==> src/rtl/led_frame_receiver_pkg.sv <==
// Shared constants and receiver state encoding for the SPI LED frame receiver.
package led_frame_receiver_pkg;

  localparam logic [7:0] CMD_RESET_FRAME_INDEX = 8'h26;
  localparam int         PIXEL_COUNT           = 64;
  localparam logic [5:0] PIXEL_MAX             = 6'h3f;

  typedef enum logic [1:0] {
    IDLE   = 2'd0,
    FIRST  = 2'd1,
    HOLD   = 2'd2,
    STREAM = 2'd3
  } rx_state_t;

endpackage

==> src/rtl/spi_input_sync.sv <==
// Synchronises sclk/mosi/n_cs through identical flop chains and flags sclk/n_cs edges.
module spi_input_sync #(
  parameter int SYNC_STAGES = 2
) (
  input  logic clock,
  input  logic reset_async,
  input  logic sclk,
  input  logic mosi,
  input  logic n_cs,
  output logic mosi_sync,
  output logic cs_active,
  output logic sclk_rise,
  output logic cs_fall,
  output logic cs_rise
);

  logic [SYNC_STAGES-1:0] sclk_sr, mosi_sr, cs_sr;
  logic sclk_prev, cs_prev;

  always_ff @(posedge clock or posedge reset_async) begin
    if (reset_async) begin
      sclk_sr   <= '0;
      mosi_sr   <= '0;
      cs_sr     <= '1;
      sclk_prev <= 1'b0;
      cs_prev   <= 1'b1;
    end else begin
      sclk_sr   <= {sclk_sr[SYNC_STAGES-2:0], sclk};
      mosi_sr   <= {mosi_sr[SYNC_STAGES-2:0], mosi};
      cs_sr     <= {cs_sr[SYNC_STAGES-2:0], n_cs};
      sclk_prev <= sclk_sr[SYNC_STAGES-1];
      cs_prev   <= cs_sr[SYNC_STAGES-1];
    end
  end

  assign mosi_sync = mosi_sr[SYNC_STAGES-1];
  assign cs_active = ~cs_sr[SYNC_STAGES-1];
  assign sclk_rise = sclk_sr[SYNC_STAGES-1] & ~sclk_prev;
  assign cs_fall   = cs_prev & ~cs_sr[SYNC_STAGES-1];
  assign cs_rise   = ~cs_prev & cs_sr[SYNC_STAGES-1];

endmodule

==> src/rtl/led_frame_receiver.sv <==
// SPI-fed 8x8 LED frame receiver: decodes chip-select windows into pixel writes or an index reset command.
module led_frame_receiver
  import led_frame_receiver_pkg::*;
#(
  parameter int SYNC_STAGES = 2
) (
  input  logic       clock,
  input  logic       reset_async,
  input  logic       sclk,
  input  logic       mosi,
  input  logic       n_cs,
  input  logic       err_clear,
  output logic       pix_valid,
  output logic [5:0] pix_addr,
  output logic [7:0] pix_data,
  output logic       frame_done,
  output logic       cmd_seen,
  output logic       overrun,
  output logic       byte_err
);

  localparam int IDX_W = $clog2(PIXEL_COUNT);

  logic mosi_sync, cs_active, sclk_rise, cs_fall, cs_rise;

  spi_input_sync #(.SYNC_STAGES(SYNC_STAGES)) u_sync (
    .clock       (clock),
    .reset_async (reset_async),
    .sclk        (sclk),
    .mosi        (mosi),
    .n_cs        (n_cs),
    .mosi_sync   (mosi_sync),
    .cs_active   (cs_active),
    .sclk_rise   (sclk_rise),
    .cs_fall     (cs_fall),
    .cs_rise     (cs_rise)
  );

  rx_state_t        state, state_next;
  logic [7:0]       shift, held;
  logic [2:0]       bit_cnt;
  logic             byte_done, pend, full;
  logic [IDX_W-1:0] idx;

  logic       wr_req, cmd, hold_load, pend_load;
  logic [7:0] wr_data;
  logic       do_wr, ov_set, be_set;
  logic [7:0] wdata;

  always_ff @(posedge clock or posedge reset_async) begin
    if (reset_async) state <= IDLE;
    else             state <= state_next;
  end

  always_comb begin
    state_next = state;
    wr_req     = 1'b0;
    wr_data    = shift;
    cmd        = 1'b0;
    hold_load  = 1'b0;
    pend_load  = 1'b0;
    unique case (state)
      IDLE:   if (cs_fall) state_next = FIRST;
      FIRST: begin
        if (byte_done) begin
          hold_load  = 1'b1;
          state_next = HOLD;
        end else if (cs_rise) begin
          state_next = IDLE;
        end
      end
      HOLD: begin
        // Second byte proves this is a pixel stream: flush the held byte now, the new one next cycle.
        if (byte_done) begin
          wr_req     = 1'b1;
          wr_data    = held;
          pend_load  = 1'b1;
          state_next = STREAM;
        end else if (cs_rise) begin
          if (held == CMD_RESET_FRAME_INDEX) cmd = 1'b1;
          else begin
            wr_req  = 1'b1;
            wr_data = held;
          end
          state_next = IDLE;
        end
      end
      STREAM: begin
        if (byte_done)    wr_req     = 1'b1;
        else if (cs_rise) state_next = IDLE;
      end
      default: state_next = IDLE;
    endcase
  end

  // The pending byte stays in the shift register: the next sclk rise is several clocks away.
  assign do_wr  = wr_req | pend;
  assign wdata  = pend ? shift : wr_data;
  assign ov_set = do_wr & full & ~cmd;
  assign be_set = cs_rise & (bit_cnt != 3'd0);

  always_ff @(posedge clock or posedge reset_async) begin
    if (reset_async) begin
      shift      <= '0;
      bit_cnt    <= '0;
      byte_done  <= 1'b0;
      held       <= '0;
      pend       <= 1'b0;
      idx        <= '0;
      full       <= 1'b0;
      pix_valid  <= 1'b0;
      pix_addr   <= '0;
      pix_data   <= '0;
      frame_done <= 1'b0;
      cmd_seen   <= 1'b0;
      overrun    <= 1'b0;
      byte_err   <= 1'b0;
    end else begin
      pix_valid  <= 1'b0;
      frame_done <= 1'b0;
      cmd_seen   <= cmd;
      byte_done  <= sclk_rise & cs_active & ~cs_fall & (bit_cnt == 3'd7);
      pend       <= pend_load;
      if (cs_fall) begin
        bit_cnt <= '0;
      end else if (sclk_rise && cs_active) begin
        shift   <= {shift[6:0], mosi_sync};
        bit_cnt <= bit_cnt + 3'd1;
      end
      if (hold_load) held <= shift;
      if (cmd) begin
        idx  <= '0;
        full <= 1'b0;
      end else if (do_wr && !full) begin
        pix_valid <= 1'b1;
        pix_addr  <= idx;
        pix_data  <= wdata;
        idx       <= idx + 6'd1;
        if (idx == PIXEL_MAX) begin
          frame_done <= 1'b1;
          full       <= 1'b1;
        end
      end
      overrun  <= ov_set | (overrun & ~err_clear);
      byte_err <= be_set | (byte_err & ~err_clear);
    end
  end

endmodule

==> config.mk <==
export PLATFORM = ihp-sg13g2
export DESIGN_NAME = led_frame_receiver
export DESIGN_NICKNAME = d
export VERILOG_FILES = /design/src/rtl/led_frame_receiver_pkg.sv /design/src/rtl/spi_input_sync.sv /design/src/rtl/led_frame_receiver.sv
export SDC_FILE = /design/constraint.sdc
export NUM_CORES = 1
export LEC_CHECK = 0
export BUFFER_PORTS_ARGS = -buffer_cell sg13g2_buf_2
export CAP_MARGIN = 5
export CORE_MARGIN = 18
export CORE_UTILIZATION = 58
export DETAILED_ROUTE_END_ITERATION = 8
export PLACE_DENSITY = 0.93
export SYNTH_ARGS = -nofsm -noshare
export SYNTH_HDL_FRONTEND = slang
export SYNTH_SLANG_ARGS = --single-unit
==> constraint.sdc <==
create_clock -name clock -period 2.2 [get_ports clock]
set_input_delay 0.44 -clock clock [delete_from_list [all_inputs] [get_ports clock]]
set_output_delay 0.44 -clock clock [all_outputs]
set_load 0.03 [all_outputs]
* Yosys cells after proc, flatten, opt, wreduce, memory -nomap -nowiden
Cells that the tools add are included.
Word-level totals: register bits 57, latch bits 0, RAM bits 0, memory bits (read-only) 0, memories 0
Operators by class: add/subtract/negate cells 2, multiply operators 0, div/mod/pow operators 0, $lt $le $gt $ge 0, equal/unequal tests 8, shift operators 0, muxes and demuxes 34, bitwise logic cells 20, reduce and logical (&&, ||, !) cells 12
Operators with widths (number):
- $mux W8 | 5
- $mux W1 | 18
- $mux W6 | 2
- $and A1 B1 Y1 | 11
- $mux W2 | 5
- $eq A8 B6 Y1 const B | 1
- $pmux W2 S4 | 1
- $reduce_and A2 Y1 | 4
- $add A6 B1 Y6 const B | 1
- $eq A6 B6 Y1 const B | 1
- $mux W3 | 2
- $not A1 Y1 | 6
- $reduce_bool A2 Y1 | 3
- $eq A2 B2 Y1 const B | 2
- $ne A2 B2 Y1 const B | 2
- $add A3 B1 Y3 const B | 1
- $eq A3 B3 Y1 const B | 1
- $or A1 B1 Y1 | 3
- $reduce_bool A3 Y1 | 1
- $eq A2 B1 Y1 const B | 1
- $logic_and A1 B1 Y1 | 2
- $logic_not A2 Y1 | 1
- $pmux W1 S2 | 1
- $logic_not A1 Y1 | 1

* Longest topological paths before layout
Gate-level depths: netlist (run 1).
word-level depth 9, mapped depth 8, gate-level depth less buffers 6

* Cells and area by module
A second synthesis (run 1) with hierarchy kept.
Unflattened totals: cell total of the unflattened synthesis 189, area total of the unflattened synthesis 4347.3 µm²
By module, submodules not included:
- led_frame_receiver | times used 1, cells an instance 176, area an instance 3917.3 µm²
- spi_input_sync | times used 1, cells an instance 13, area an instance 430.0 µm²

* Worst setup path after synthesis (run 1)
Ideal clock, no wire load.
path type register to register, start register byte_done, end register pix_addr[0], data arrival time 1.034 ns, setup slack 1.044 ns, cell stages (with the launch flop) 8, path buffers 2, clock period less this slack 1.156 ns, cells stage by stage dfrbpq_1 > nor2_1 > and4_2 > a22oi_1 > o21ai_1 > buf_8 > buf_16 > mux2_1
On the way: cells in the longest elaborated chain, start to end 5, elaborated cells on any way between the ends 9, those cells by class 5 x mux; 2 x bitwise; 2 x reduce/logical
RTL lines:
- from (decl) | line led_frame_receiver.sv:42 | logic byte_done, pend, full;
- from (signal assigned) | line led_frame_receiver.sv:122 | byte_done <= sclk_rise & cs_active & ~cs_fall & (bit_cnt == 3'd7);
- $mux W1 (on tied branches) | line led_frame_receiver.sv:89, led_frame_receiver.sv:74
- $pmux W1 S2 | line led_frame_receiver.sv:62 | unique case (state)
- $or A1 B1 Y1 | line led_frame_receiver.sv:97 | assign do_wr = wr_req | pend;
- $logic_and A1 B1 Y1 | line led_frame_receiver.sv:134 | end else if (do_wr && !full) begin
- $reduce_and A2 Y1 (no line) *
- to (signal assigned) | line led_frame_receiver.sv:136 | pix_addr <= idx;
- to (decl) | line led_frame_receiver.sv:14 | output logic [5:0] pix_addr,
Mark *: on every way between the ends. The rest lies on a longest branch, timed or not. A chain may end at the register's enable or synchronous reset.

* Worst setup path after layout (run 1)
Same ends and word-level chain as after synthesis.

==> results of run 1 <==
==> Yosys cell counts, drive strengths merged, types with 2 or more instances <==
cell type and n:
dfrbpq 57, o21ai 31, nand2 26, inv 22, mux2 19, nor2 14
nand3 12, buf 11, a21oi 8, nor2b 7, a221oi 6, a22oi 5
nand2b 5, and4 4, nor3 4, xnor2 4, a21o 2, and2 2
nand4 2
==> sequential cells by signal (all words and copies together), names as in the netlist, 2 cells and up <==
| signal | cells |
|---|---|
| shift | 8 |
| u_sync.cs_sr | 2 |
| held | 8 |
| u_sync.mosi_sr | 2 |
| pix_data | 8 |
| u_sync.sclk_sr | 2 |
| pix_addr | 6 |
| bit_cnt | 3 |
| state | 2 |
| idx | 6 |
==> power groups by stage <==
stage               clock [W]  combinational, W  sequential, W
floorplan                   0         0.0000654        0.00149
global placement            0         0.0000908        0.00149
detailed placement          0         0.0000962        0.00149
CTS                  0.000863         0.0000975        0.00148
global route         0.000920          0.000109        0.00148
finish               0.000848         0.0000960        0.00148
==> stage by stage <==
stage / instance area (sq um) / hold WS, ns
2_1_floorplan: 4663 / 0.1836
3_3_place_gp: 4857 / 0.1846
3_5_place_dp: 4857 / 0.1877
4_1_cts: 5287 / 0.1894
5_1_grt: 5287 / 0.1691
6_report: 5287 / 0.1947
==> routing by layer <==
layer	wire, um	share of wire, %
Metal5	18	0.25
Metal4	368	5.1
Metal3	2893	40
Metal2	3926	54
==> worst paths after layout <==
| check | cells past startpoint | endpoint | start | slack (ns) |
|---|---|---|---|---|
| worst max-delay path | 6 | pix_addr[0]$_DFFE_PP0P_ | byte_done$_DFF_PP0_ | 0.80 |
| worst min-delay path | 0 | u_sync.cs_sr[1]$_DFF_PP1_ | u_sync.cs_sr[0]$_DFF_PP1_ | 0.19 |
| worst max register to register | 6 | pix_addr[0]$_DFFE_PP0P_ | byte_done$_DFF_PP0_ | 0.80 |
| worst min register to register | 0 | u_sync.cs_sr[1]$_DFF_PP1_ | u_sync.cs_sr[0]$_DFF_PP1_ | 0.19 |
| max in group asynchronous | 4 | held[5]$_DFFE_PP0P_ | reset_async | 1.22 |
| min in group asynchronous | 2 | u_sync.cs_sr[0]$_DFF_PP1_ | reset_async | 0.44 |
==> layout make-up <==
cell class,instances,share of cell area [%]
Multi-Input combinational cell,154,30.47
Sequential cell,57,52.81
Inverter,22,2.265
Timing Repair Buffer,40,6.314
Clock buffer,17,7.412
Clock inverter,7,0.7207
==> cell usage in the layout, fill, tap and decap left out, types with 2 or more instances in the layout <==
cell	n
buf_2	24
nor2_1	14
buf_8	16
buf_1	16
nor2b_1	6
nand4_1	2
a22oi_1	5
o21ai_1	31
nand3_1	12
nand2_1	26
mux2_1	19
a21o_1	2
and4_1	3
nor3_1	4
xnor2_1	4
dfrbpq_1	57
inv_1	29
a221oi_1	6
and2_1	2
a21oi_1	7
nand2b_1	5
==> cells by family (layout without fill, tap and decap cells) <==
logic type      count (synthesis)  count (layout)
mux                            19              19
flops                          57              57
buf+inv                        33              86
xor+xnor                        4               4
simple gates                   79              79
compound gates                 52              52
==> flow_summary.json, run 1 <==
{
  "outcome": "finished with violations",
  "violations": "fanout limit",
  "synth_comb_area_leader": "simple AND/OR/NAND/NOR gates",
  "io_buffers": 24,
  "synthCells": 244,
  "p_int_w": 0.002049,
  "hold_class": "reg -> reg",
  "crit_chain": "nor2_1 > and4_2 > a22oi_1 > o21ai_1 > buf_1 > mux2_1",
  "synthSimpleGateAreaFrac_pct": 14.63,
  "grt-busiest-layer": "Metal2",
  "use_metal2_pct": 19.09,
  "grt_start_max_net_pins": 17,
  "clock-root-buffer": "buf_4",
  "timing.fmax_ghz": 0.7130,
  "yosys.area.top_type": "dfrbpq_1",
  "dp.cells": 273,
  "ir_drop_v": 0.006170,
  "cts_inserted_buffers": 17,
  "regArea_sq_um": 2792,
  "clk_latency_ns": 0.33,
  "fill_cells": 335,
  "synth_mux_area_share_pct": 7.393,
  "layout.cells.non_filler": 297,
  "synth_nets": 250,
  "antenna_left": 0,
  "num_tap_cells": 0,
  "globalplace.congestion": 0.4667,
  "power_density_nw_per_um2": 458.2,
  "fin_tns_setup_ns": 0,
  "die_height_um": 125.7,
  "yosysSeqAreaShare_pct": 59.89,
  "finalPower_w": 0.002423,
  "die_x_um": 125.7,
  "cts_sinks": 57,
  "dieArea_sq_um": 15790,
  "place_ws_ns": 0.7897,
  "ys.warnings.count": 1,
  "setup_viol": 0,
  "arrival_ns": 1.61,
  "io_pins": 25,
  "critical_path_class": "reg -> reg",
  "overflow": 0,
  "cts_max_level": 4,
  "final_nets": 298,
  "post-cts-setup-buffers": 0,
  "grt_setup_unrepaired": "no",
  "drc_errors": 0,
  "grt_pass1_wl_um": 11740,
  "vias": 1857,
  "p_sw_w": 0.0003734,
  "synth_area_sq_um": 4663,
  "yosysTopAreaCellShare_pct": 59.89,
  "area_delta_synth_final_pct": 13.39,
  "tritoncts": "done",
  "seqPwrFrac_pct": 61.0,
  "cp_slowest_stage_delay_ns": 0.23,
  "drt_iter0_drc": 169,
  "via_per_inst": 6.253,
  "clkTransAtPathRegs_ns": 0.03,
  "p_clk_share_pct": 35.0,
  "gr-usage-metal3_pct": 9.868,
  "grt_use_metal4_pct": 0.1824,
  "clock_skew_ns": 0.005136,
  "leakagePower_nw": 193.5,
  "core-area_sq_um": 7762,
  "layout_setup_ws_ns": 0.7974,
  "diodes": 0,
  "slew_headroom_pct": 82.18,
  "worst_pin_slew_ns": 0.4467,
  "wl_per_cell_um": 24.27,
  "yosysUniqueCellTypes": 28,
  "maxSlewViolCount": 0,
  "avgSynthCellArea_sq_um": 19.11,
  "ys_ff_latch": 57,
  "synth_xor_area_share_pct": 1.245,
  "drv_fanout": 1,
  "end_kind": "register",
  "cp-start-kind": "register",
  "p_comb_share_pct": 4.0,
  "fin_crit_sh_pct": 63.75,
  "grt_pass1_vias": 1859,
  "post-route-util_pct": 68.12,
  "initial_core_util_pct": 60.07,
  "hold_viol": 0,
  "drt_pre_antenna_iters": 4,
  "multiInputGateArea_sq_um": 1611,
  "swShare_pct": 15.41,
  "cts_hold_buf": 0,
  "critical-path-top-delay-family": "simple AND/OR/NAND/NOR gates",
  "drive_above_1_share_pct": 14.81,
  "cp.required_ns": 2.41,
  "cp_max_fo": 8,
  "dp_hpwl_um": 5479,
  "path_buf_inv": 1,
  "drv_cap": 0,
  "antenna_found_initial": 0,
  "yosys_most_used_dff": "dfrbpq_1",
  "synth_compound_gate_area_share_pct": 11.28,
  "clock_path_buffers": 2,
  "slowest_stage": "dfrbpq_1",
  "wl_um": 7207,
  "fp-row-count": 23,
  "layout_min_cycle_time_ns": 1.403,
  "synth_area_leaders": "dfrbpq_1 (60%), mux2_1 (7.4%), o21ai_1 (6.0%)",
  "cts_resized": 0,
  "grt_usage_pct": 6.979
}
Note: power is estimated with default switching activity, not from simulation.
==> inputs of run 2 (changes only) <==
--- a/config.mk
+++ b/config.mk
@@ -8,9 +8,9 @@
 export BUFFER_PORTS_ARGS = -buffer_cell sg13g2_buf_2
 export CAP_MARGIN = 5
 export CORE_MARGIN = 18
-export CORE_UTILIZATION = 58
+export CORE_UTILIZATION = 52
 export DETAILED_ROUTE_END_ITERATION = 8
-export PLACE_DENSITY = 0.93
+export PLACE_DENSITY = 0.89
 export SYNTH_ARGS = -nofsm -noshare
 export SYNTH_HDL_FRONTEND = slang
 export SYNTH_SLANG_ARGS = --single-unit
==> constraint.sdc (replaced) <==
create_clock -name clock -period 1.22 [get_ports clock]
set_input_delay 0.244 -clock clock [delete_from_list [all_inputs] [get_ports clock]]
set_output_delay 0.244 -clock clock [all_outputs]
set_load 0.03 [all_outputs]
==> flow_summary.json, run 2 (same netlist as run 1, synthesis figures left out) <==
{
  "outcome": "finished with violations",
  "violations": "fanout limit",
  "clkTransAtPathRegs_ns": 0.03,
  "drc_errors": 0,
  "worst_pin_slew_ns": 0.3059,
  "wl_metal4_um": 375,
  "seqPwrFrac_pct": 60.6,
  "power_density_nw_per_um2": 794.5,
  "wl_per_cell_um": 23.19,
  "antenna_left": 0,
  "p_sw_w": 0.0006886,
  "drv_fanout": 1,
  "fp-row-count": 24,
  "cts_sinks": 57,
  "critPathLaunch": "held[5]$_DFFE_PP0P_",
  "metal2_length_um": 3903,
  "top_regs": "held: 8 flops, pix_data: 8 flops, shift: 8 flops",
  "drt_iter0_drc": 84,
  "hold_viol": 0,
  "io_pins": 25,
  "drv_cap": 0,
  "globalplace.congestion": 0.4691,
  "cts_max_level": 4,
  "fin_crit_sh_pct": 99.51,
  "end_kind": "register",
  "leakagePower_nw": 229.1,
  "grt_pass1_vias": 1904,
  "timing.fmax_ghz": 0.8237,
  "initial_core_util_pct": 54.63,
  "dp_hpwl_um": 5345,
  "num_tap_cells": 0,
  "reg2reg_depth": 6,
  "r2r-end": "pix_data[4]$_DFFE_PP0P_",
  "post-route-util_pct": 64.80,
  "antenna_found_initial": 0,
  "drt_pre_antenna_iters": 4,
  "cts_inserted_buffers": 17,
  "die_height_um": 130.7,
  "clock_skew_ns": 0.004367,
  "drive_above_1_share_pct": 18.69,
  "slew_headroom_pct": 87.80,
  "setup_viol": 0,
  "clock_path_buffers": 2,
  "vias": 2003,
  "cp-start-kind": "register",
  "p_int_w": 0.003705,
  "area_delta_synth_final_pct": 18.60,
  "io_buffers": 24,
  "crit_end": "pix_data[4]$_DFFE_PP0P_",
  "hold_class": "in -> reg",
  "placed_area_sq_um": 5004,
  "maxSlewViolCount": 0,
  "clock-root-buffer": "buf_4",
  "p_clk_share_pct": 35.3,
  "die_x_um": 130.7,
  "layout_common_cells": "dfrbpq_1 (55), o21ai_1 (31), buf_2 (31)",
  "overflow": 0,
  "cp_max_fo": 8,
  "clk_latency_ns": 0.33,
  "r2r_slack_ns": 0.006,
  "dieArea_sq_um": 17080,
  "critical_path_class": "reg -> reg",
  "diodes": 0,
  "grt_pass1_wl_um": 11590,
  "arrival_ns": 1.42,
  "p_comb_share_pct": 4.2,
  "grt_usage_pct": 6.152,
  "cp.required_ns": 1.43,
  "ir_drop_v": 0.004978,
  "grt_setup_unrepaired": "yes",
  "wl_um": 7444,
  "grt_start_max_net_pins": 17,
  "dr_wl_metal3_um": 3165,
  "swShare_pct": 15.67,
  "core-area_sq_um": 8535,
  "tritoncts": "done",
  "reg2reg_from": "held[5]$_DFFE_PP0P_",
  "final_common_cell": "dfrbpq_1",
  "layout_min_cycle_time_ns": 1.214,
  "via_per_inst": 6.240,
  "final_nets": 322,
  "final_area_sq_um": 5530
}
-- run 2: changes by cell type in the layout (fill, tap and decap cells not counted), moves of 2 or more --
cell	previous run	this run
dfrbpq_2	0	2
buf_4	1	4
buf_2	24	31
nor2_2	0	2
nor2_1	14	12
dfrbpq_1	57	55
buf_1	16	28
dlygate4sd3_1	0	2
-- run 2: power by group through the flow --
stage               Clock [W]  Sequential [W]  Combinational (W)
detailed placement          0         0.00269           0.000177
global route          0.00166         0.00267           0.000205
global placement            0         0.00268           0.000171
floorplan                   0         0.00268           0.000118
CTS                   0.00157         0.00266           0.000183
finish                0.00155         0.00266           0.000183
-- run 2: layer usage --
layer / vias up / share of wire [%] / GRT usage (%)
Metal5: - / 0 / 0
Metal4: 0 / 5.0 / 0.1916
Metal3: 74 / 43 / 9.043
Metal2: 896 / 52 / 16.34
Metal1: 1033 / - / -
-- run 2: stage by stage --
stage	total power, W	hold WS [ns]	TNS [ns]	instances	setup WS [ns]
final	0.004394	0.02123	0	321	0.005974
after global placement	0.002854	0.1847	0	290	0.06821
after CTS	0.004417	0.008829	-0.02109	316	-0.008393
after detailed placement	0.002863	0.1871	0	290	0.003990
after global routing	0.004536	0.006194	-0.2160	321	-0.03512
after floorplan	0.002800	0.1836	0	244	0.06359
-- run 2: how the worst min path moves through the flow --
stage                                           start                          end  cells after the start
after CTS                                        n_cs    u_sync.cs_sr[0]$_DFF_PP1_                      2
final                                            n_cs    u_sync.cs_sr[0]$_DFF_PP1_                      2
after floorplan             u_sync.cs_sr[0]$_DFF_PP1_    u_sync.cs_sr[1]$_DFF_PP1_                      0
after global placement      u_sync.cs_sr[0]$_DFF_PP1_    u_sync.cs_sr[1]$_DFF_PP1_                      0
after global routing                             n_cs    u_sync.cs_sr[0]$_DFF_PP1_                      2
after detailed placement  u_sync.mosi_sr[0]$_DFF_PP0_  u_sync.mosi_sr[1]$_DFF_PP0_                      0
-- run 2: worst max-delay path, cell delays in order, from the launching register on --
cell and delay (ns):
dfrbpq_2 0.19, nor2b_2 0.13, and4_2 0.20, a22oi_1 0.07
o21ai_1 0.16, buf_4 0.17, mux2_1 0.17
-- run 2: cell type report --
class	count	area (sq um)
Clock inverter	7	38.10
Clock buffer	17	391.9
Sequential cell	57	2796
Inverter	22	121.6
Fill cell	385	3005
Timing Repair Buffer	64	560.7
Multi-Input combinational cell	154	1622
-- run 2: repair_timing --
item	4_1_cts	5_1_grt
gates resized for setup	0	8
hold buffers	2	0
pin swaps	0	4
setup buffers	0	5
endpoints found under the hold margin	2	0
setup endpoints to repair	3	18
==> inputs of run 3 (changes only) <==
--- a/config.mk
+++ b/config.mk
@@ -10,7 +10,7 @@
 export CORE_MARGIN = 18
 export CORE_UTILIZATION = 52
 export DETAILED_ROUTE_END_ITERATION = 8
-export PLACE_DENSITY = 0.89
+export PLACE_DENSITY = 0.77
 export SYNTH_ARGS = -nofsm -noshare
 export SYNTH_HDL_FRONTEND = slang
 export SYNTH_SLANG_ARGS = --single-unit
==> flow_summary.json, run 3 (same netlist as run 1, synthesis figures left out) <==
{
  "outcome": "finished with violations",
  "violations": "fanout limit",
  "post-route-util_pct": 65.39,
  "grt_pass1_vias": 1916,
  "crit_chain": "nor2b_2 > and4_2 > a22oi_1 > o21ai_1 > buf_4 > mux2_1",
  "grt_start_max_net_pins": 17,
  "hold_class": "in -> reg",
  "cts_inserted_buffers": 17,
  "drive_above_1_share_pct": 20.06,
  "p_clk_share_pct": 35.2,
  "cts_max_level": 4,
  "fp-row-count": 24,
  "drt_pre_antenna_iters": 4,
  "drt_iter0_drc": 150,
  "p_comb_share_pct": 4.2,
  "grt_setup_unrepaired": "yes",
  "final_nets": 325,
  "cp_slowest_stage_delay_ns": 0.21,
  "antenna_found_initial": 0,
  "p_int_w": 0.003709,
  "globalplace.congestion": 0.4718,
  "layout_min_cycle_time_ns": 1.207,
  "top_regs": "held: 8 flops, pix_data: 8 flops, shift: 8 flops",
  "arrival_ns": 1.42,
  "via_per_inst": 6.102,
  "overflow": 0,
  "multiInputGateArea_sq_um": 1626,
  "placed_area_sq_um": 5024,
  "clkTransAtPathRegs_ns": 0.03,
  "drv_cap": 0,
  "final_common_cell": "dfrbpq_1",
  "reg2reg_from": "held[5]$_DFFE_PP0P_",
  "seqPwrFrac_pct": 60.6,
  "hp-start": "err_clear",
  "layout_common_cells": "dfrbpq_1 (53), buf_2 (33), o21ai_1 (31)",
  "end_kind": "register",
  "ir_drop_v": 0.005666,
  "r2r_slack_ns": 0.01,
  "initial_core_util_pct": 54.63,
  "dp.cells": 292,
  "num_tap_cells": 0,
  "drc_errors": 0,
  "wl_um": 7547,
  "vias": 1977,
  "fill_cells": 388,
  "area_delta_synth_final_pct": 19.69,
  "clock_skew_ns": 0.003001,
  "cp-start-kind": "register",
  "cp.required_ns": 1.43,
  "cp_max_fo": 8,
  "grt_usage_pct": 6.293,
  "leakagePower_nw": 224.5,
  "setup_viol": 0,
  "final_area_sq_um": 5581,
  "cts_sinks": 57,
  "clock-root-buffer": "buf_4",
  "critical_path_class": "reg -> reg",
  "die_height_um": 130.7,
  "dp_hpwl_um": 5368,
  "path_buf_inv": 1,
  "timing.fmax_ghz": 0.8288,
  "slew_headroom_pct": 90.70,
  "clock_path_buffers": 2,
  "slowest_stage": "and4_2",
  "core-area_sq_um": 8535,
  "worst_pin_slew_ns": 0.2332,
  "die_x_um": 130.7,
  "antenna_left": 0,
  "grt_pass1_wl_um": 11920,
  "dieArea_sq_um": 17080,
  "wl_per_cell_um": 23.29,
  "swShare_pct": 15.67,
  "io_buffers": 24,
  "hold_viol": 0,
  "power_density_nw_per_um2": 788.0,
  "layout.cells.non_filler": 324,
  "fin_crit_sh_pct": 98.89,
  "clk_latency_ns": 0.33,
  "maxSlewViolCount": 0,
  "drv_fanout": 1,
  "critical-path-top-delay-family": "simple AND/OR/NAND/NOR gates",
  "tritoncts": "done",
  "io_pins": 25,
  "p_sw_w": 0.0006893,
  "critPathLaunch": "held[5]$_DFFE_PP0P_",
  "regArea_sq_um": 2800,
  "diodes": 0
}
[run 3: worst min-delay path, cell delays in order]
cell	delay, ns
buf_2	0.06
nand2b_1	0.07
o21ai_1	0.04
[run 3: power by group through the flow]
stage | sequential (W) | combinational (W) | clock (W)
floorplan | 0.00268 | 0.000118 | 0
global placement | 0.00268 | 0.000172 | 0
detailed placement | 0.00269 | 0.000177 | 0
CTS | 0.00266 | 0.000184 | 0.00157
global route | 0.00267 | 0.000209 | 0.00166
finish | 0.00266 | 0.000185 | 0.00155
[run 3: worst paths after layout]
path	end	cells after the start
max	pix_data[4]$_DFFE_PP0P_	6
min	byte_err$_DFF_PP0_	3
max reg2reg	pix_data[4]$_DFFE_PP0P_	6
min reg2reg	u_sync.cs_sr[1]$_DFF_PP1_	0
max in group asynchronous	pix_addr[0]$_DFFE_PP0P_	3
min in group asynchronous	shift[4]$_DFFE_PP0P_	2
[run 3: final cells by class]
type	count	share of cell area (%)
Clock buffer	17	7.022
Timing Repair Buffer	67	10.83
Multi-Input combinational cell	154	29.13
Inverter	22	2.178
Sequential cell	57	50.16
Clock inverter	7	0.6827
[run 3: per-stage QoR]
step	hold WS [ns]	total power (W)	setup slack (ns)	setup TNS, ns
floorplan	0.1836	0.002800	0.06359	0
global placement	0.1837	0.002856	0.03266	0
detailed placement	0.1854	0.002863	-0.01917	-0.1268
CTS	0.009358	0.004416	0.0008964	0
global route	0.1022	0.004534	-0.04557	-0.3855
finish	0.1151	0.004398	0.01350	0
[run 3: what timing repair did]
item                                   in CTS  in global routing
hold buffers                                2                  1
resized for setup                           5                 10
pin swaps                                   2                  6
setup buffers                               1                  4
endpoints found under the hold margin       2                  1
setup endpoints to repair                  13                 16
[run 3: layer usage]
layer,up-vias,wire length (um),global-route usage [%],share of wire (%)
Metal2,882,4252,17.22,56
Metal5,-,0,0,0
Metal1,1041,-,-,-
Metal4,0,236,0,3.1
Metal3,54,3057,9.022,41
